Note: the PDK is modified. The flow below ran on ASAP7 with modified .lib files, in which the cells' delays, pin capacitances and power were randomly rescaled. The results are therefore not those of the original ASAP7. The other PDK files (.lef, .gds, wire RC) are unchanged.

[src/rtl/demux_1to2_buf.sv]
// Routes one word stream into two independently buffered output channels.
// Optional statistics ports (push counters, drop flag) are enabled by DEMUX_STATS_EN.
module demux_1to2_buf #(
   parameter int WIDTH  = 8,
   parameter int DEPTH  = 2,
   parameter int ADDR_W = 1
) (
   input  logic             clock,
   input  logic             reset,
   input  logic [WIDTH-1:0] In,
   input  logic             Signal,
   input  logic             in_valid,
   output logic             in_ready,
   output logic [WIDTH-1:0] out1,
   output logic             out1_valid,
   input  logic             out1_ready,
   output logic [WIDTH-1:0] out2,
   output logic             out2_valid,
   input  logic             out2_ready
`ifdef DEMUX_STATS_EN
   ,
   output logic [7:0]       cnt1,
   output logic [7:0]       cnt2,
   output logic             drop
`endif
);

   localparam logic [ADDR_W:0]   FULL_CNT = (ADDR_W + 1)'(DEPTH);
   localparam logic [ADDR_W:0]   CNT_ONE  = (ADDR_W + 1)'(1);
   localparam logic [ADDR_W-1:0] PTR_ONE  = ADDR_W'(1);

   logic [WIDTH-1:0]  r_mem1 [DEPTH];
   logic [WIDTH-1:0]  r_mem2 [DEPTH];
   logic [ADDR_W-1:0] r_rd1;
   logic [ADDR_W-1:0] r_wr1;
   logic [ADDR_W-1:0] r_rd2;
   logic [ADDR_W-1:0] r_wr2;
   logic [ADDR_W:0]   r_cnt1;
   logic [ADDR_W:0]   r_cnt2;

   logic w_full1;
   logic w_full2;
   logic w_empty1;
   logic w_empty2;
   logic w_push1;
   logic w_push2;
   logic w_pop1;
   logic w_pop2;

   assign w_full1  = (r_cnt1 == FULL_CNT);
   assign w_full2  = (r_cnt2 == FULL_CNT);
   assign w_empty1 = (r_cnt1 == '0);
   assign w_empty2 = (r_cnt2 == '0);

   // Readiness looks only at registered occupancy, so a full channel stalls even if it pops now.
   assign in_ready = Signal ? !w_full2 : !w_full1;

   assign w_push1 = in_valid & in_ready & !Signal;
   assign w_push2 = in_valid & in_ready & Signal;
   assign w_pop1  = !w_empty1 & out1_ready;
   assign w_pop2  = !w_empty2 & out2_ready;

   assign out1_valid = !w_empty1;
   assign out2_valid = !w_empty2;
   assign out1       = w_empty1 ? '0 : r_mem1[r_rd1];
   assign out2       = w_empty2 ? '0 : r_mem2[r_rd2];

   // Storage is left unreset; the zeroed counts make stale contents unreachable.
   always_ff @(posedge clock) begin
      if (w_push1 && !reset) begin
         r_mem1[r_wr1] <= In;
      end
      if (w_push2 && !reset) begin
         r_mem2[r_wr2] <= In;
      end
   end

   always_ff @(posedge clock) begin
      if (reset) begin
         r_rd1  <= '0;
         r_wr1  <= '0;
         r_cnt1 <= '0;
         r_rd2  <= '0;
         r_wr2  <= '0;
         r_cnt2 <= '0;
      end else begin
         if (w_push1) begin
            r_wr1 <= r_wr1 + PTR_ONE;
         end
         if (w_pop1) begin
            r_rd1 <= r_rd1 + PTR_ONE;
         end
         case ({w_push1, w_pop1})
            2'b10:   r_cnt1 <= r_cnt1 + CNT_ONE;
            2'b01:   r_cnt1 <= r_cnt1 - CNT_ONE;
            default: r_cnt1 <= r_cnt1;
         endcase

         if (w_push2) begin
            r_wr2 <= r_wr2 + PTR_ONE;
         end
         if (w_pop2) begin
            r_rd2 <= r_rd2 + PTR_ONE;
         end
         case ({w_push2, w_pop2})
            2'b10:   r_cnt2 <= r_cnt2 + CNT_ONE;
            2'b01:   r_cnt2 <= r_cnt2 - CNT_ONE;
            default: r_cnt2 <= r_cnt2;
         endcase
      end
   end

`ifdef DEMUX_STATS_EN
   logic [7:0] r_pushCnt1;
   logic [7:0] r_pushCnt2;
   logic       r_drop;

   // Counters wrap naturally at 8 bits; drop flags a refused word for one cycle.
   always_ff @(posedge clock) begin
      if (reset) begin
         r_pushCnt1 <= '0;
         r_pushCnt2 <= '0;
         r_drop     <= 1'b0;
      end else begin
         if (w_push1) begin
            r_pushCnt1 <= r_pushCnt1 + 8'd1;
         end
         if (w_push2) begin
            r_pushCnt2 <= r_pushCnt2 + 8'd1;
         end
         r_drop <= in_valid & !in_ready;
      end
   end

   assign cnt1 = r_pushCnt1;
   assign cnt2 = r_pushCnt2;
   assign drop = r_drop;
`endif

endmodule

[config.mk]
export PLATFORM = asap7
export DESIGN_NAME = demux_1to2_buf
export DESIGN_NICKNAME = d
export VERILOG_FILES = /design/src/rtl/demux_1to2_buf.sv
export SDC_FILE = /design/constraint.sdc
export NUM_CORES = 1
export LEC_CHECK = 0
export BUFFER_PORTS_ARGS = -buffer_cell BUFx2_ASAP7_75t_R
export CAP_MARGIN = 20
export CORE_MARGIN = 2.5
export CORE_UTILIZATION = 50
export CORNER = WC
export DETAILED_ROUTE_END_ITERATION = 6
export GPL_TIMING_DRIVEN = 0
export PLACE_DENSITY = 0.84
export SLEW_MARGIN = 20
export SYNTH_ARGS = -nofsm -noshare
export SYNTH_HDL_FRONTEND = slang
export SYNTH_SLANG_ARGS = --single-unit
export WC_NLDM_LIB_FILES = /design/modified/asap7sc7p5t_AO_RVT_SS_nldm_211120.lib /design/modified/asap7sc7p5t_INVBUF_RVT_SS_nldm_220122.lib /design/modified/asap7sc7p5t_OA_RVT_SS_nldm_211120.lib /design/modified/asap7sc7p5t_SIMPLE_RVT_SS_nldm_211120.lib /design/modified/asap7sc7p5t_SEQ_RVT_SS_nldm_220123.lib
[constraint.sdc]
# times in ps, capacitances in fF
create_clock -name clock -period 280 [get_ports clock]
set_input_delay 42 -clock clock [delete_from_list [all_inputs] [get_ports clock]]
set_output_delay 42 -clock clock [all_outputs]
set_load 5 [all_outputs]
[asap7_excerpts/config.mk]
# Some lines of asap7/config.mk
# A value set with ?= is a default, which the design's own settings replace.
export DONT_USE_CELLS          = *x1p*_ASAP7* *xp*_ASAP7*
export DONT_USE_CELLS          += SDF* ICG*
export IO_PLACER_H             ?= M4
export IO_PLACER_V             ?= M5
export PLACE_DENSITY ?= 0.60
export MIN_ROUTING_LAYER       ?= M2
export MIN_CLK_ROUTING_LAYER   ?= M4
export MAX_ROUTING_LAYER       ?= M7
[asap7_excerpts/tech.lef]
# Some lines of asap7/lef/asap7_tech_1x_201209.lef
LAYER M2
  TYPE ROUTING ;
  DIRECTION HORIZONTAL ;
  WIDTH 0.018 ;
  PITCH 0.045 0.036 ;
END M2
LAYER M3
  TYPE ROUTING ;
  DIRECTION VERTICAL ;
  PITCH 0.036 ;
  WIDTH 0.018 ;
END M3
LAYER M4
  TYPE ROUTING ;
  DIRECTION HORIZONTAL ;
  PITCH 0.048 ;
  WIDTH 0.024 ;
END M4
LAYER M5
  TYPE ROUTING ;
  DIRECTION VERTICAL ;
  PITCH 0.048 ;
  WIDTH 0.024 ;
END M5
LAYER M6
  TYPE ROUTING ;
  DIRECTION HORIZONTAL ;
  PITCH 0.064 ;
  WIDTH 0.032 ;
END M6
LAYER M7
  TYPE ROUTING ;
  DIRECTION VERTICAL ;
  PITCH 0.064 ;
  WIDTH 0.032 ;
  TYPE ROUTING ;
  DIRECTION VERTICAL ;
END M7
# Some lines of asap7/lef/asap7sc7p5t_28_R_1x_220121a.lef
SITE asap7sc7p5t
  CLASS CORE ;
  SIZE 0.054 BY 0.270 ;
END asap7sc7p5t
[asap7_excerpts/setRC.tcl]
# Some lines of asap7/setRC.tcl
# Resistance in kohm and capacitance in fF, per um of wire. Final timing uses extracted values instead.
set_layer_rc -layer M2 -resistance 4.62311E-02 -capacitance 1.84542E-01
set_layer_rc -layer M3 -resistance 3.63251E-02 -capacitance 1.53955E-01
set_layer_rc -layer M4 -resistance 2.03083E-02 -capacitance 1.89434E-01
set_layer_rc -layer M5 -resistance 1.93005E-02 -capacitance 1.71593E-01
set_layer_rc -layer M6 -resistance 1.18619E-02 -capacitance 1.76146E-01
set_layer_rc -layer M7 -resistance 1.25311E-02 -capacitance 1.47030E-01
set_wire_rc -signal -resistance 3.23151E-02 -capacitance 1.73323E-01
set_wire_rc -clock -resistance 5.13971E-02 -capacitance 1.44549E-01
[asap7_excerpts/modified/cells.lib]
/* modified .lib: these are not the original PDK's values */
/* An excerpt, not the whole library; the values are the modified ones that the flow read. It holds,
   for a selection of cell families, the type with the most total area after synthesis (run 1). Some
   cells of the worst setup path after layout (run 1) are included. Some of that path's arcs have
   their delay table, with only the index points near the path's slews and loads. Where several
   tables fit an arc's edges, the slowest sets its delay; tables that set no delay on this path are
   left out. Further tables are examples, with their first few index points only. Units and nominal
   conditions, the same in each file, are given once. Other cells, attributes and tables are
   omitted. */
/* /design/modified/asap7sc7p5t_AO_RVT_SS_nldm_211120.lib (modified) */
library (asap7sc7p5t_AO_RVT_SS_nldm_211120) {
  delay_model : table_lookup;
  capacitive_load_unit (1,ff);
  leakage_power_unit : "1pW";
  time_unit : "1ps";
  voltage_unit : "1V";
  nom_voltage : 0.63;
  lu_table_template (delay_template_7x7_x1) {
    variable_1 : input_net_transition;
    variable_2 : total_output_net_capacitance;
  }
  power_lut_template (power_template_7x7_x1) {
    variable_1 : input_transition_time;
    variable_2 : total_output_net_capacitance;
  }
  cell (AOI21x1_ASAP7_75t_R) {
    area : 0.11664;
    leakage_power () {
      value : 3472.84;
    }
    pin (Y) {
      direction : output;
      function : "(!A1 * !B) + (!A2 * !B)";
      timing () {
        related_pin : "A1";
        timing_sense : negative_unate;
        timing_type : combinational;
        cell_rise (delay_template_7x7_x1) {
          index_1 ("5, 10, 20");
          index_2 ("0.36, 0.72");
          values ( \
            "10.4787, 12.6173", \
            "11.5131, 13.6673", \
            "13.4706, 15.7299" \
          );
        }
      }
      internal_power () {
        related_pin : "B";
        when : "(!A1 * !A2)";
        rise_power (power_template_7x7_x1) {
          index_1 ("5, 10, 20");
          index_2 ("0.36, 0.72");
          values ( \
            "0.186606, 0.188891", \
            "0.18339, 0.184602", \
            "0.179679, 0.180872" \
          );
        }
      }
    }
    pin (A1) {
      direction : input;
      capacitance : 1.16328;
      rise_capacitance : 1.15352;
      fall_capacitance : 1.16328;
    }
    pin (A2) {
      direction : input;
      capacitance : 1.00045;
      rise_capacitance : 1.00045;
      fall_capacitance : 0.997906;
    }
    pin (B) {
      direction : input;
      capacitance : 1.20498;
      rise_capacitance : 1.20498;
      fall_capacitance : 1.20259;
    }
  }
}
/* /design/modified/asap7sc7p5t_INVBUF_RVT_SS_nldm_220122.lib (modified) */
library (asap7sc7p5t_INVBUF_RVT_SS_nldm_211120) {
  lu_table_template (delay_template_7x7_x1) {
    variable_1 : input_net_transition;
    variable_2 : total_output_net_capacitance;
  }
  cell (BUFx2_ASAP7_75t_R) {
    area : 0.0729;
    leakage_power () {
      value : 3526.63;
    }
    pin (Y) {
      direction : output;
      function : "A";
    }
    pin (A) {
      direction : input;
      capacitance : 0.521695;
      rise_capacitance : 0.521695;
      fall_capacitance : 0.521566;
    }
  }
  cell (BUFx3_ASAP7_75t_R) {
    area : 0.08748;
    pin (Y) {
      direction : output;
      function : "A";
      timing () {
        related_pin : "A";
        timing_sense : positive_unate;
        timing_type : combinational;
        cell_rise (delay_template_7x7_x1) {
          index_1 ("20, 40, 80");
          index_2 ("1.44, 2.88, 5.76");
          values ( \
            "17.1002, 19.4526, 23.6703", \
            "21.3246, 23.7041, 27.9029", \
            "27.4368, 29.9144, 34.2241" \
          );
        }
      }
    }
    pin (A) {
      direction : input;
      capacitance : 0.605338;
      rise_capacitance : 0.605286;
      fall_capacitance : 0.605338;
    }
  }
  cell (BUFx6f_ASAP7_75t_R) {
    area : 0.1458;
    pin (Y) {
      direction : output;
      function : "A";
      timing () {
        related_pin : "A";
        timing_sense : positive_unate;
        timing_type : combinational;
        cell_fall (delay_template_7x7_x1) {
          index_1 ("10, 20");
          index_2 ("2.88, 5.76, 11.52");
          values ( \
            "15.9548, 18.0452, 21.5629", \
            "18.1492, 20.2813, 23.838" \
          );
        }
      }
    }
    pin (A) {
      direction : input;
      capacitance : 1.15282;
      rise_capacitance : 1.15282;
      fall_capacitance : 1.15156;
    }
  }
  cell (INVx1_ASAP7_75t_R) {
    area : 0.04374;
    leakage_power () {
      value : 1364.81;
    }
    pin (Y) {
      direction : output;
      function : "!A";
      timing () {
        related_pin : "A";
        timing_sense : negative_unate;
        timing_type : combinational;
        cell_rise (delay_template_7x7_x1) {
          index_1 ("5, 10");
          index_2 ("0.72, 1.44");
          values ( \
            "6.55778, 9.65138", \
            "7.72563, 10.8406" \
          );
        }
      }
    }
    pin (A) {
      direction : input;
      capacitance : 0.538252;
      rise_capacitance : 0.538252;
      fall_capacitance : 0.537644;
    }
  }
}
/* /design/modified/asap7sc7p5t_OA_RVT_SS_nldm_211120.lib (modified) */
library (asap7sc7p5t_OA_RVT_SS_nldm_211120) {
  lu_table_template (delay_template_7x7_x1) {
    variable_1 : input_net_transition;
    variable_2 : total_output_net_capacitance;
  }
  power_lut_template (power_template_7x7_x1) {
    variable_1 : input_transition_time;
    variable_2 : total_output_net_capacitance;
  }
  cell (OA211x2_ASAP7_75t_R) {
    area : 0.11664;
    leakage_power () {
      value : 3120.16;
    }
    pin (Y) {
      direction : output;
      function : "(A1 * B * C) + (A2 * B * C)";
      timing () {
        related_pin : "B";
        timing_sense : positive_unate;
        timing_type : combinational;
        when : "(A1 * A2 * C)";
        cell_fall (delay_template_7x7_x1) {
          index_1 ("5, 10, 20");
          index_2 ("1.44, 2.88");
          values ( \
            "42.6671, 47.6956", \
            "44.0388, 49.0813", \
            "46.6329, 51.6733" \
          );
        }
      }
      internal_power () {
        related_pin : "C";
        when : "(!A1 * A2 * B)";
        rise_power (power_template_7x7_x1) {
          index_1 ("5, 10");
          index_2 ("1.44, 2.88");
          values ( \
            "0.160066, 0.164261", \
            "0.159314, 0.163521" \
          );
        }
      }
    }
    pin (A1) {
      direction : input;
      capacitance : 0.466094;
      rise_capacitance : 0.463556;
      fall_capacitance : 0.466094;
    }
    pin (A2) {
      direction : input;
      capacitance : 0.495845;
      rise_capacitance : 0.495845;
      fall_capacitance : 0.495382;
    }
    pin (B) {
      direction : input;
      capacitance : 0.37589;
      rise_capacitance : 0.37589;
      fall_capacitance : 0.370733;
    }
    pin (C) {
      direction : input;
      capacitance : 0.386411;
      rise_capacitance : 0.386411;
      fall_capacitance : 0.379317;
    }
  }
}
/* /design/modified/asap7sc7p5t_SIMPLE_RVT_SS_nldm_211120.lib (modified) */
library (asap7sc7p5t_SIMPLE_RVT_SS_nldm_211120) {
  lu_table_template (delay_template_7x7_x1) {
    variable_1 : input_net_transition;
    variable_2 : total_output_net_capacitance;
  }
  cell (AND3x1_ASAP7_75t_R) {
    area : 0.08748;
    leakage_power () {
      value : 2698.96;
    }
    pin (Y) {
      direction : output;
      function : "(A * B * C)";
      timing () {
        related_pin : "A";
        timing_sense : positive_unate;
        timing_type : combinational;
        cell_rise (delay_template_7x7_x1) {
          index_1 ("5, 10, 20");
          index_2 ("0.72, 1.44");
          values ( \
            "28.4794, 33.6603", \
            "29.5544, 34.7047", \
            "32.0186, 37.184" \
          );
        }
      }
    }
    pin (A) {
      direction : input;
      capacitance : 0.625482;
      rise_capacitance : 0.623632;
      fall_capacitance : 0.625482;
    }
    pin (B) {
      direction : input;
      capacitance : 0.582692;
      rise_capacitance : 0.582692;
      fall_capacitance : 0.572262;
    }
    pin (C) {
      direction : input;
      capacitance : 0.581791;
      rise_capacitance : 0.581791;
      fall_capacitance : 0.569346;
    }
  }
  cell (NAND2x1_ASAP7_75t_R) {
    area : 0.08748;
    leakage_power () {
      value : 2825.12;
    }
    pin (Y) {
      direction : output;
      function : "(!A) + (!B)";
    }
    pin (A) {
      direction : input;
      capacitance : 1.05438;
      rise_capacitance : 1.05438;
      fall_capacitance : 1.01736;
    }
    pin (B) {
      direction : input;
      capacitance : 1.05387;
      rise_capacitance : 1.05376;
      fall_capacitance : 1.05387;
    }
  }
  cell (NAND2x2_ASAP7_75t_R) {
    area : 0.1458;
    pin (Y) {
      direction : output;
      function : "(!A) + (!B)";
      timing () {
        related_pin : "B";
        timing_sense : negative_unate;
        timing_type : combinational;
        cell_fall (delay_template_7x7_x1) {
          index_1 ("10, 20, 40");
          index_2 ("1.44, 2.88, 5.76, 11.52");
          values ( \
            "6.1185, 7.96214, 11.5461, 18.6442", \
            "7.75398, 9.79927, 13.3848, 20.4515", \
            "9.96318, 12.8025, 17.2164, 24.4326" \
          );
        }
      }
    }
    pin (A) {
      direction : input;
      capacitance : 2.04199;
      rise_capacitance : 2.04199;
      fall_capacitance : 1.97258;
    }
    pin (B) {
      direction : input;
      capacitance : 2.17848;
      rise_capacitance : 2.17848;
      fall_capacitance : 2.17585;
    }
  }
  cell (NOR2x1_ASAP7_75t_R) {
    area : 0.08748;
    leakage_power () {
      value : 2366.93;
    }
    pin (Y) {
      direction : output;
      function : "(!A * !B)";
      timing () {
        related_pin : "A";
        timing_sense : negative_unate;
        timing_type : combinational;
        cell_rise (delay_template_7x7_x1) {
          index_1 ("5, 10");
          index_2 ("0.72, 1.44");
          values ( \
            "10.4585, 13.9461", \
            "11.6826, 15.196" \
          );
        }
      }
    }
    pin (A) {
      direction : input;
      capacitance : 0.968411;
      rise_capacitance : 0.940485;
      fall_capacitance : 0.968411;
    }
    pin (B) {
      direction : input;
      capacitance : 0.984324;
      rise_capacitance : 0.984324;
      fall_capacitance : 0.982549;
    }
  }
  cell (OR2x2_ASAP7_75t_R) {
    area : 0.08748;
    leakage_power () {
      value : 2493.56;
    }
    pin (Y) {
      direction : output;
      function : "(A) + (B)";
      timing () {
        related_pin : "A";
        timing_sense : positive_unate;
        timing_type : combinational;
        cell_rise (delay_template_7x7_x1) {
          index_1 ("5, 10");
          index_2 ("1.44, 2.88, 5.76");
          values ( \
            "23.0591, 27.7495, 36.2388", \
            "24.7237, 29.4097, 37.9256" \
          );
        }
      }
    }
    pin (A) {
      direction : input;
      capacitance : 0.421;
      rise_capacitance : 0.413532;
      fall_capacitance : 0.421;
    }
    pin (B) {
      direction : input;
      capacitance : 0.433271;
      rise_capacitance : 0.433271;
      fall_capacitance : 0.432375;
    }
  }
  cell (XNOR2x2_ASAP7_75t_R) {
    area : 0.16038;
    leakage_power () {
      value : 6363.12;
    }
    pin (Y) {
      direction : output;
      function : "(A * B) + (!A * !B)";
      timing () {
        related_pin : "A";
        timing_sense : positive_unate;
        timing_type : combinational;
        when : "B";
        cell_rise (delay_template_7x7_x1) {
          index_1 ("5, 10, 20");
          index_2 ("1.44, 2.88, 5.76");
          values ( \
            "31.5814, 37.4097, 47.4801", \
            "32.892, 38.7224, 48.7938", \
            "35.4752, 41.2949, 51.3694" \
          );
        }
      }
    }
    pin (A) {
      direction : input;
      capacitance : 0.730775;
      rise_capacitance : 0.730115;
      fall_capacitance : 0.730775;
    }
    pin (B) {
      direction : input;
      capacitance : 0.695621;
      rise_capacitance : 0.695621;
      fall_capacitance : 0.626655;
    }
  }
}
/* /design/modified/asap7sc7p5t_SEQ_RVT_SS_nldm_220123.lib (modified) */
library (asap7sc7p5t_SEQ_RVT_SS_nldm_220123) {
  lu_table_template (delay_template_7x7) {
    variable_1 : input_net_transition;
    variable_2 : total_output_net_capacitance;
  }
  power_lut_template (passive_power_template_7x1) {
    variable_1 : input_transition_time;
  }
  cell (DFFHQNx1_ASAP7_75t_R) {
    area : 0.2916;
    leakage_power () {
      value : 8216.91;
    }
    pin (QN) {
      direction : output;
      function : "IQN";
      timing () {
        related_pin : "CLK";
        timing_sense : non_unate;
        timing_type : rising_edge;
        cell_rise (delay_template_7x7) {
          index_1 ("40, 80");
          index_2 ("0.72, 1.44");
          values ( \
            "78.7441, 86.1457", \
            "88.7647, 96.1947" \
          );
        }
      }
    }
    pin (CLK) {
      direction : input;
      capacitance : 0.553831;
      rise_capacitance : 0.553743;
      fall_capacitance : 0.553831;
      internal_power () {
        when : "(!D * !QN)";
        fall_power (passive_power_template_7x1) {
          index_1 ("5, 10");
          values ( \
            "0.464841, 0.462675" \
          );
        }
      }
    }
    pin (D) {
      direction : input;
      capacitance : 0.65066;
      rise_capacitance : 0.65066;
      fall_capacitance : 0.643135;
    }
    ff (IQN,IQNN) {
      clocked_on : "CLK";
      next_state : "!D";
    }
  }
}
Results with the modified .lib:
== Word level (Yosys, flattened, before mapping) ==
Memory sizes are Yosys's and may differ from the RTL's. A register that Yosys moved wholly into a read port is not among the register bits.
Index checks and enable logic that the tools add are counted.
Storage, ports and cells
  flip-flop bits (word level): 8
  RAM bits: 32
  output and inout port bits: 19
  logic and storage cells: 52
  memories: 2
Operators by class
  add/subtract/negate cells: 8
  eq/ne operators: 6
  mux-type cells: 13
  bitwise operators: 5
  reduce and logical (&&, ||, !) cells: 12
Memories
  r_mem1: words 2, bits a word 8, rd ports 1, clocked after memory_dff 1, wr ports 1, RTL line 32  | logic [WIDTH-1:0] r_mem1 [DEPTH];
  r_mem2: words 2, bits a word 8, rd ports 1, clocked after memory_dff 1, wr ports 1, RTL line 33  | logic [WIDTH-1:0] r_mem2 [DEPTH];
Operator list (count)
  $mux W8: 2
  $mux W1: 9
  $eq A2 B2 Y1 const B: 4
  $pmux W2 S2: 2
  $logic_not A1 Y1: 6
  $and A1 B1 Y1: 5
  $add A1 B1 Y1 const B: 4
  $add A2 B1 Y2 const B: 2
  $eq A2 B1 Y1 const B: 2
  $logic_not A2 Y1: 2
  $reduce_bool A2 Y1: 2
  $sub A2 B1 Y2 const B: 2
  $logic_and A1 B1 Y1: 2

== Logic depth before layout (Yosys ltp) ==
Gate-level depths: netlist (run 1).
  depth in word-level cells: 8
  depth in mapped cells: 6
  mapped depth without buffers: 4

== Worst setup path after synthesis (run 1) ==
No wires, ideal clock.
  kind: register to output
  start: reg r_cnt2[0]
  end: out out2[1]
  arrival time: 219.0 ps
  required time: 238.0 ps
  slack: 19.0 ps
  stages on the path, launching flop included: 5
  buffers on the path: 2
  cells stage by stage: DFFHQNx1 -> NAND2x1 -> BUFx2 -> OA211x2 -> BUFx2
Between the ends
  word-level cells in the longest chain between the ends: 2
RTL lines
  start, declared: RTL line 39  | logic [ADDR_W:0] r_cnt2;
  start signal, assigned: RTL line 106  | 2'b10: r_cnt2 <= r_cnt2 + CNT_ONE;
  start signal, assigned: RTL line 107  | 2'b01: r_cnt2 <= r_cnt2 - CNT_ONE;
  start signal, assigned: RTL line 108  | default: r_cnt2 <= r_cnt2;
  $logic_not A2 Y1: RTL line 53  | assign w_empty2 = (r_cnt2 == '0);
  $mux W8: RTL line 66  | assign out2 = w_empty2 ? '0 : r_mem2[r_rd2];
  end, declared: RTL line 17  | output logic [WIDTH-1:0] out2,
No other way between the ends.

== Final worst setup path (run 1) ==
  start: reg r_cnt2[1]
  end: out out2[7]
Same word-level chain as after synthesis.

== The excerpt's cells in the synthesized netlist (run 1) ==
Cells by type
  DFFHQNx1: count 42, total area 12.247 µm²
  AOI21x1: count 27, total area 3.149 µm²
  OA211x2: count 23, total area 2.683 µm²
  BUFx2: count 26, total area 1.895 µm²
  NAND2x1: count 19, total area 1.662 µm²
  AND3x1: count 14, total area 1.225 µm²
  INVx1: count 27, total area 1.181 µm²
  BUFx6f: count 3, total area 0.437 µm²
  XNOR2x2: count 2, total area 0.321 µm²
  BUFx3: count 2, total area 0.175 µm²
  NOR2x1: count 2, total area 0.175 µm²
  NAND2x2: count 1, total area 0.146 µm²
  OR2x2: count 1, total area 0.087 µm²
  types not in the excerpt (11): count 60, total area 6.109 µm²
  total: count 249, total area 31.493 µm²

== Cell delays on the worst setup path of the routed design (run 1) ==
Extracted parasitics: loads include the wires, and delays are computed at the effective capacitance, not at the whole load.
Launch
  kind: register to output
  launch clock arrival: 52.2 ps
Arc by arc
  DFFHQNx1: timing arc CLK->QN, transitions rise->rise, input wire delay 0.0 ps, slew at the input 44.6 ps, fanout 2, output load 1.43 fF, cell delay 87.2 ps, output arrival 139.4 ps
  BUFx3: timing arc A->Y, transitions rise->rise, input wire delay 0.1 ps, slew at the input 37.5 ps, fanout 1, output load 2.46 fF, cell delay 22.3 ps, output arrival 161.8 ps
  NAND2x2: timing arc B->Y, transitions rise->fall, input wire delay 0.3 ps, slew at the input 12.0 ps, fanout 5, output load 4.13 fF, cell delay 9.5 ps, output arrival 171.7 ps
  BUFx6f: timing arc A->Y, transitions fall->fall, input wire delay 1.0 ps, slew at the input 14.6 ps, fanout 5, output load 2.73 fF, cell delay 16.7 ps, output arrival 189.4 ps
  OA211x2: timing arc B->Y, transitions fall->fall, input wire delay 0.6 ps, slew at the input 7.9 ps, fanout 1, output load 1.18 fF, cell delay 42.5 ps, output arrival 232.5 ps
  BUFx6f: timing arc A->Y, transitions fall->fall, input wire delay 0.0 ps, slew at the input 18.3 ps, fanout 1, output load 5.26 fF, cell delay 19.2 ps, output arrival 251.8 ps
At the end point
  arrival time: 252.4 ps
  required time: 238.0 ps
  slack: -14.4 ps

Results with the modified .lib:
==> results of run 1 <==
registers in the layout, indices dropped and copies added, names as in the netlist, named ones only:
signal  count
r_mem2     16
r_mem1     16
r_cnt2      2
r_rd2       1
r_wr1       1
r_cnt1      2
r_rd1       1
r_wr2       1
synthesized netlist by cell type (2+ instances only):
master / number / area share [%]
AO21x1: 24 / 6.7
NAND2x1: 19 / 5.3
OA21x2: 10 / 3.2
INVx1: 27 / 3.8
OA211x2: 23 / 8.5
AO21x2: 11 / 3.6
BUFx3: 2 / 0.56
AND3x1: 14 / 3.9
AND4x1: 2 / 0.65
AND2x2: 4 / 1.1
BUFx6f: 3 / 1.4
AOI21x1: 27 / 10
BUFx2: 26 / 6.0
DFFHQNx1: 42 / 39
NOR2x1: 2 / 0.56
XNOR2x2: 2 / 1.0
AND2x4: 4 / 1.9
placed cells by master, fill, tap and decap left out:
| master | count |
|---|---|
| DFFHQNx1 | 42 |
| BUFx6f | 31 |
| BUFx2 | 28 |
| AOI21x1 | 27 |
| AO21x1 | 24 |
| INVx1 | 23 |
| OA211x2 | 23 |
| NAND2x1 | 17 |
| AND3x1 | 14 |
| BUFx3 | 13 |
| AO21x2 | 11 |
| OA21x2 | 10 |
| NAND2x2 | 4 |
| INVx2 | 4 |
| AND2x2 | 4 |
| AND2x4 | 4 |
| BUFx12f | 2 |
| BUFx4f | 2 |
| XNOR2x2 | 2 |
| AND4x1 | 2 |
| NOR2x1 | 2 |
| INVx8 | 1 |
| OR3x1 | 1 |
| AO32x1 | 1 |
| OR2x2 | 1 |
| CKINVDCx5p33 | 1 |
| INVx6 | 1 |
| INVx3 | 1 |
worst register-to-register path, delay by kind of cell, from the launching register on:
kind	cells	stage delay, ps
simple gates	1	35
flops	1	81
compound gates	2	60
buf+inv	4	76
worst max-delay path by stage:
stage,end,cells after the start,from
floorplan,out2[1],4,r_cnt2[0]$_SDFFE_PP0P_
finish,out2[7],5,r_cnt2[1]$_SDFFE_PP0P_
global route,out2[7],5,r_cnt2[1]$_SDFFE_PP0P_
detailed placement,out2[0],5,r_cnt2[0]$_SDFFE_PP0P_
global placement,out2[0],5,r_cnt2[0]$_SDFFE_PP0P_
CTS,out2[2],5,r_cnt2[1]$_SDFFE_PP0P_
final cells by class:
cell class,instances,area [sq um],area share [%]
Clock buffer,5,0.365,0.922
Multi-Input combinational cell,147,15.3,38.7
Buffer,15,1.78,4.50
Tap cell,56,1.63,4.13
Sequential cell,42,12.2,31.0
Clock inverter,3,0.510,1.29
Timing Repair Buffer,56,6.31,16.0
Inverter,28,1.39,3.50
kinds of logic after synthesis:
family	share of synthesized area, %
XOR/XNOR	1.02
AO/OA/AOI/OAI	32.4
flip-flops	38.9
buffers and inverters	13.4
AND/OR/NAND/NOR	14.4
power groups by stage:
stage	Sequential (mW)	Clock (mW)	Combinational, mW
3_3_place_gp	0.228	0	0.121
3_5_place_dp	0.229	0	0.122
5_1_grt	0.224	0.0838	0.146
4_1_cts	0.222	0.0783	0.135
6_report	0.222	0.0789	0.140
2_1_floorplan	0.227	0	0.105
metal layers:
| layer | track usage, % | wire (um) | share of wire, % |
|---|---|---|---|
| M7 | 0 | 0 | 0 |
| M6 | 0 | 0 | 0 |
| M5 | 1.19 | 17 | 2.8 |
| M4 | 1.79 | 64 | 10 |
| M3 | 9.25 | 302 | 49 |
| M2 | 9.96 | 231 | 38 |
what timing repair did:
action	in CTS	in global routing
pin swaps	9	10
setup buffers	20	5
gates cloned	3	0
setup endpoints to repair	20	43
hold buffers	0	1
resized for setup	77	11
endpoints found under the hold margin	0	1
==> impl_metrics.csv, run 1 <==
group,metric,value,unit
run_status,status,"finished, violations left",
run_status,violations,"setup timing",
critical_path,max_stage_delay,87,ps
final_layout,nets,309,
worst_hold_path,hold_path_depth,2,
placed_design,port_buffers,29,
die,start_util,52.8,%
yosys,ys_seq_area_share,38.9,%
clock_network,cts_inserted_buffers,5,
yosys,ys_ff_latch,42,
final_layout,instances_no_fill,352,
yosys,syn-num-nets,263,
timing,period_share,105,%
placed_design,place_inst,334,
pwr,internal_power,296,uW
clock_network,numClockSinks,42,
critical_path,r2r-start,"r_cnt2[0]$_SDFFE_PP0P_",
global_route,grt_max_degree,15,
critical_path,required,238,ps
routing,drtAntennaViolNets,0,
die,num_rows,28,
critical_path,r2r-end,"r_mem2[1][3]$_DFFE_PP_",
timing,relSlewSlack,79.1,%
placed_design,place_ws,0.628,ps
timing,finalMaxSlewViolations,0,
routing,drc,0,
pwr,cellPowerDensity,11100,nW/um^2
timing,tns,-154,ps
critical_path,crit_chain,"BUFx3, NAND2x2, BUFx6f, OA211x2, BUFx6f",
yosys,netlist_instances,249,
clock_network,htreeDepth,2,
yosys,synth-async-reset-ratio,0,%
placed_design,gp_congestion,0.533,
worst_hold_path,hold_class,"input port to register",
worst_hold_path,holdPathEnd,"r_mem2[1][0]$_DFFE_PP_",
clock_network,clkLatencyLatePin,53,ps
routing,vias,2254,
timing,tightestPinTransition,66.9,ps
timing,skew,6.11,ps
timing,hold_ws,3.76,ps
timing,fmax,3400,MHz
placed_design,dp_hpwl,428,um
die,num_io_pins,33,
run,maxCapViolCount,0,
critical_path,crit_arrival,252,ps
yosys,synth_area,31.5,sq um
die,die_w,12.9,um
global_route,grtUsageTotal,4.58,%
global_route,grt_remaining_overflow,0,
yosys,ys.warnings.count,1,
pwr,irDropWorstVdd,3.71,mV
pwr,sw_frac_of_total,32.4,%
final_layout,fillers,304,
timing,finalCriticalPeriod,294,ps
timing,hold_viol_final,0,
final_layout,utilization,66.3,%
routing,wirelength,616,um
critical_path,crit_type,"register to primary output",
critical_path,cp-end-kind,"primary output",
clock_network,path_clk_slew,52,ps
routing,drtPass1Iterations,2,
pwr,p_clk_share,17.9,%
final_layout,area_delta_synth_final,25.5,%
clock_network,cts_tree,"built",
critical_path,cp_slowest_cell,"DFFHQNx1",
placed_design,place_area,35.2,sq um
timing,finalSetupViolCount,17,
global_route,grt_pass1_wl,1000,um
die,coreArea,59.6,sq um
critical_path,cp_max_fo,5,
routing,wl_per_cell,1.75,um
critical_path,cp_common_cell,"BUFx6f",
worst_hold_path,hold_path.startpoint,"In[0]",
pwr,leakage,1160,nW
final_layout,drive_gt1_share,48.3,%
critical_path,timing.reg2reg.setup_slack,11,ps
final_layout,final_cell_area,39.5,sq um
clock_network,cts-root-buf,"BUFx2",
yosys,yosys.cell_types.count,24,
critical_path,crit_family,"flip-flops",
clock_network,clk_path_buf_depth,2,
critical_path,ff2ff_path_depth,7,
routing,routed_via_density,6.40,
routing,drtIter0Drc,41,
pwr,switchingPower,143,uW
die,die_h,12.9,um
global_route,grt_pass1_vias,2069,
timing,setup_slack,-14.4,ps
critical_path,startpoint_type,"register",
die,dieArea,167,sq um
pwr,comb_power_share,31.7,%
yosys,synth_top_flop_cell,"DFFHQNx1",
final_layout,antenna_cells,0,
pwr,power,440,uW
timing,rsz0062_at_grt,"yes",
pwr,seqPwrFrac,50.4,%
yosys,syn-mean-instance-area,0.126,sq um
critical_path,path_buf_inv,3,
Note: power is estimated with default switching activity, not from simulation.
==> run 2: changes to the inputs <==
- clock period: 280 -> 300 ps (I/O delays scaled with it)
Results with the modified .lib:
==> run 2 against run 1 <==
The flow now finishes without violations. Sequential share of layout area grew 0.99 points. Core utilization down 2.1 points. Die area stayed put. Cell count down 2.3%. Largest cell class unchanged.
==> impl_metrics.csv, run 2 (synthesis results as in run 1) <==
group,metric,value,unit
pwr,switchingPower,131,uW
timing,relSlewSlack,78.8,%
pwr,leakage,1100,nW
final_layout,final_common_cell,"DFFHQNx1",
routing,drtIter0Drc,43,
clock_network,numClockSinks,42,
clock_network,cts_tree,"built",
global_route,grt_pass1_vias,2039,
die,dieArea,167,sq um
worst_hold_path,hold_class,"input port to register",
critical_path,crit_arrival,251,ps
die,die_h,12.9,um
clock_network,ctsHoldBuffers,0,
critical_path,cp_slowest_cell,"DFFHQNx1",
placed_design,place_ws,17.6,ps
placed_design,port_buffers,29,
die,start_util,52.8,%
pwr,internal_power,272,uW
timing,finalSetupViolCount,0,
routing,drc,0,
final_layout,area_delta_synth_final,21.6,%
routing,drt-m2-wl,223,um
clock_network,cts_inserted_buffers,5,
critical_path,cp_common_cell,"BUFx6f",
critical_path,crit_family,"flip-flops",
die,num_io_pins,33,
critical_path,cp_max_fo,4,
timing,rsz0062_at_grt,"yes",
global_route,grt_pass1_wl,963,um
critical_path,startpoint_type,"register",
final_layout,antenna_cells,0,
routing,wirelength,590,um
pwr,irDropWorstVdd,3.45,mV
pwr,p_clk_share,18.0,%
routing,vias,2173,
routing,wl_per_cell,1.72,um
timing,period_share,98.7,%
clock_network,htreeDepth,2,
run_status,status,"complete, no violations",
critical_path,required,255,ps
critical_path,cp-end-kind,"primary output",
critical_path,path_buf_inv,3,
final_layout,reg_top3,"r_mem1 (16), r_mem2 (16)",
routing,drtAntennaViolNets,0,
die,die_w,12.9,um
critical_path,crit_chain,"BUFx3, BUFx6f, NAND2x2, OA211x2, BUFx6f",
clock_network,clk_path_buf_depth,2,
placed_design,gp_congestion,0.533,
final_layout,final_cell_mix,"DFFHQNx1, AOI21x1, BUFx2, INVx1, BUFx6f",
global_route,grt_remaining_overflow,0,
global_route,grt_max_degree,15,
pwr,comb_power_share,30.7,%
die,num_rows,28,
routing,route.m4.wl,56,um
pwr,cellPowerDensity,10500,nW/um^2
critical_path,max_stage_delay,87,ps
run,maxCapViolCount,0,
pwr,seqPwrFrac,51.2,%
routing,wl_m3,292,um
final_layout,nets,301,
routing,drtPass1Iterations,3,
die,coreArea,59.6,sq um
clock_network,path_clk_slew,52,ps
routing,routed_via_density,6.32,
placed_design,dp_hpwl,428,um
timing,hold_viol_final,0,
critical_path,crit_type,"register to primary output",
global_route,grtUsageTotal,4.39,%
timing,setup_slack,3.87,ps
timing,skew,6.61,ps
timing,fmax,3380,MHz
clock_network,clkLatencyLatePin,53,ps
final_layout,fillers,308,
timing,tightestPinTransition,67.9,ps
pwr,sw_frac_of_total,32.4,%
timing,finalCriticalPeriod,296,ps
final_layout,drive_gt1_share,45.8,%
clock_network,cts-root-buf,"BUFx2",
timing,finalMaxSlewViolations,0,
final_layout,utilization,64.3,%
## run 2: through the flow
| stage | hold slack [ps] | instances | setup TNS, ps | total power, mW | instance area (sq um) |
|---|---|---|---|---|---|
| floorplan | 55.2 | 249 | 0 | 0.310 | 31.5 |
| global placement | 76.8 | 334 | 0 | 0.326 | 35.2 |
| detailed placement | 76.9 | 334 | 0 | 0.328 | 35.2 |
| CTS | 8.51 | 343 | -0.00588 | 0.404 | 38.0 |
| global route | 1.89 | 344 | -35.7 | 0.417 | 38.3 |
| finish | 7.91 | 344 | 0 | 0.404 | 38.3 |
## run 2: final cells by class
| class | instances | area [sq um] | area share (%) |
|---|---|---|---|
| Multi-Input combinational cell | 147 | 15.3 | 39.9 |
| Sequential cell | 42 | 12.2 | 32.0 |
| Timing Repair Buffer | 48 | 5.16 | 13.5 |
| Buffer | 15 | 1.75 | 4.57 |
| Tap cell | 56 | 1.63 | 4.26 |
| Inverter | 28 | 1.34 | 3.50 |
| Clock inverter | 3 | 0.510 | 1.33 |
| Clock buffer | 5 | 0.365 | 0.952 |
## run 2: final timing paths
kind                               start                      to  slack [ps]  cells past startpoint
hold reg to reg   r_mem1[1][4]$_DFFE_PP_  r_mem1[1][4]$_DFFE_PP_          85                      2
hold / removal                     In[7]  r_mem2[0][7]$_DFFE_PP_           8                      2
setup reg to reg  r_cnt2[0]$_SDFFE_PP0P_  r_mem2[1][3]$_DFFE_PP_          19                      7
setup / recovery  r_cnt2[1]$_SDFFE_PP0P_                 out2[4]           4                      5
## run 2: power by group through the flow
stage                     Combinational (mW)  Sequential [mW]  Clock, mW
after CTS                              0.123            0.208     0.0731
after floorplan                       0.0980            0.212          0
final                                  0.124            0.207     0.0729
after global routing                   0.130            0.209     0.0783
after global placement                 0.113            0.213          0
after detailed placement               0.114            0.214          0
## run 2: per-layer routing
| layer | share of wire (%) | GRT usage, % |
|---|---|---|
| M7 | 0 | 0 |
| M3 | 49 | 8.97 |
| M2 | 38 | 9.33 |
| M6 | 0 | 0 |
| M5 | 2.9 | 1.19 |
| M4 | 9.5 | 1.76 |
## run 2: timing repair
action / in CTS / in global routing
pin swaps: 5 / 11
setup buffers: 16 / 3
resized for setup: 66 / 8
cloned: 1 / 1
endpoints found under the setup margin: 18 / 14
==> run 3: changes to the inputs <==
- REMOVE_ABC_BUFFERS: default -> 1
Results with the modified .lib:
==> run 3 against run 2 <==
Sequential power hardly changed. First-iteration DRC count is 100% higher. Global-route usage shrank 0.31 points. Combinational power is 13% lower. Die area is the same. Clock skew is 1.2 ps lower. Clock power down 13%. Non-clock buffer count is 20 lower. Worst hold slack improved by 4.0 ps. Worst setup slack gained 6.4 ps. Largest power group unchanged.
==> impl_metrics.csv, run 3 (synthesis results as in run 1) <==
group,metric,value,unit
run_status,status,"complete, no violations",
run,maxCapViolCount,0,
clock_network,clk_path_buf_depth,2,
routing,routed_via_density,6.50,
routing,drtPass1Iterations,4,
clock_network,numClockSinks,42,
timing,skew,5.37,ps
global_route,grtUsageTotal,4.08,%
routing,vias,2094,
clock_network,cts_inserted_buffers,5,
pwr,internal_power,257,uW
final_layout,fillers,336,
routing,drc,0,
clock_network,htreeDepth,2,
final_layout,instances_no_fill,322,
die,die_h,12.9,um
critical_path,crit_arrival,245,ps
final_layout,final_cell_mix,"DFFHQNx1, BUFx2, AOI21x1, INVx1, AO21x1",
global_route,grt_max_degree,37,
placed_design,dp_hpwl,410,um
final_layout,reg_top3,"r_mem1 (16), r_mem2 (16)",
final_layout,utilization,57.6,%
clock_network,cts_tree,"built",
routing,drtAntennaViolNets,0,
critical_path,cp-end-kind,"primary output",
pwr,comb_power_share,28.5,%
critical_path,crit_type,"register to primary output",
timing,tightestPinTransition,161,ps
critical_path,startpoint_type,"register",
critical_path,required,255,ps
routing,wl_per_cell,1.74,um
die,start_util,52.8,%
global_route,grt_remaining_overflow,0,
timing,finalCriticalPeriod,290,ps
die,die_w,12.9,um
die,dieArea,167,sq um
die,num_rows,28,
final_layout,nets,280,
clock_network,cts-root-buf,"BUFx2",
global_route,grt_pass1_wl,896,um
final_layout,seq_area,12.3,sq um
placed_design,port_buffers,32,
global_route,grt_pass1_vias,1926,
clock_network,ctsHoldBuffers,0,
routing,drtIter0Drc,87,
timing,period_share,96.6,%
timing,finalMaxSlewViolations,0,
worst_hold_path,hold_class,"input port to register",
pwr,cellPowerDensity,11000,nW/um^2
final_layout,drive_gt1_share,42.1,%
timing,hold_ws,11.9,ps
pwr,seqPwrFrac,54.7,%
clock_network,clkLatencyLatePin,51,ps
timing,rsz0062_at_grt,"no",
die,num_io_pins,33,
placed_design,place_inst,304,
timing,relSlewSlack,49.8,%
final_layout,area_delta_synth_final,9.03,%
placed_design,gp_congestion,0.511,
final_layout,final_common_cell,"DFFHQNx1",
routing,wirelength,559,um
timing,hold_viol_final,0,
critical_path,cp_max_fo,12,
pwr,p_clk_share,16.8,%
clock_network,path_clk_slew,44,ps
pwr,leakage,868,nW
pwr,sw_frac_of_total,32.0,%
final_layout,multi_input_area,15.1,sq um
pwr,switchingPower,121,uW
die,coreArea,59.6,sq um
timing,fmax,3450,MHz
final_layout,antenna_cells,0,
pwr,irDropWorstVdd,2.55,mV
timing,finalSetupViolCount,0,
run 3: cell types whose count changed in the layout (fill, tap and decap cells not counted), sizes merged:
cell     change
BUF         -20
NAND2        -1
CKINVDC      -1
run 3: per-stage QoR:
| stage | area [sq um] | setup WS, ps | TNS [ps] | total power, mW |
|---|---|---|---|---|
| floorplan | 28.6 | 27.2 | 0 | 0.298 |
| global placement | 32.6 | -6.78 | -151 | 0.316 |
| detailed placement | 32.6 | -8.14 | -173 | 0.318 |
| CTS | 33.9 | -4.72 | -32.3 | 0.379 |
| global route | 34.3 | 0.475 | 0 | 0.392 |
| finish | 34.3 | 10.3 | 0 | 0.379 |
run 3: what timing repair did:
item | in CTS | in global routing
gates resized for setup | 3 | 8
endpoints found under the hold margin | 0 | 0
pin swaps | 0 | 2
endpoints found under the setup margin | 17 | 17
setup buffers | 8 | 3
run 3: routing by layer:
metal | vias to the layer above | wire (um) | global-route usage [%]
M7 | - | 0 | 0
M4 | 19 | 70 | 2.45
M6 | 0 | 0 | 0
M2 | 1125 | 209 | 8.63
M1 | 858 | - | -
M3 | 92 | 263 | 7.77
M5 | 0 | 16 | 1.07
run 3: power by group through the flow:
stage                     registers [mW]  logic, mW  clock network [mW]
after detailed placement           0.216      0.102                   0
after global routing               0.210      0.114              0.0684
after CTS                          0.208      0.107              0.0642
final                              0.207      0.108              0.0637
after global placement             0.215      0.100                   0
after floorplan                    0.214     0.0850                   0
run 3: cell type report:
type	count	area share, %
clock buffer	5	1.06
sequential	42	35.8
tap	56	4.76
inverter	28	3.91
clock inverter	2	0.425
timing repair buffer	43	9.98
multi-input combinational	146	44.1
run 3: worst paths after layout:
kind	slack (ps)	from	endpoint	cells after the start
setup / recovery	10	r_cnt1[1]$_SDFFE_PP0P_	out1[1]	4
hold / removal	12	In[3]	r_mem2[0][3]$_DFFE_PP_	2
hold reg to reg	85	r_mem1[1][4]$_DFFE_PP_	r_mem1[1][4]$_DFFE_PP_	2
setup reg to reg	13	r_cnt2[0]$_SDFFE_PP0P_	r_mem2[1][2]$_DFFE_PP_	5
run 3: critical path, cell delays in order, from the launching register on:
cell      delay [ps]
DFFHQNx1          84
BUFx3             22
NAND2x2           14
OA211x2           45
BUFx2             27
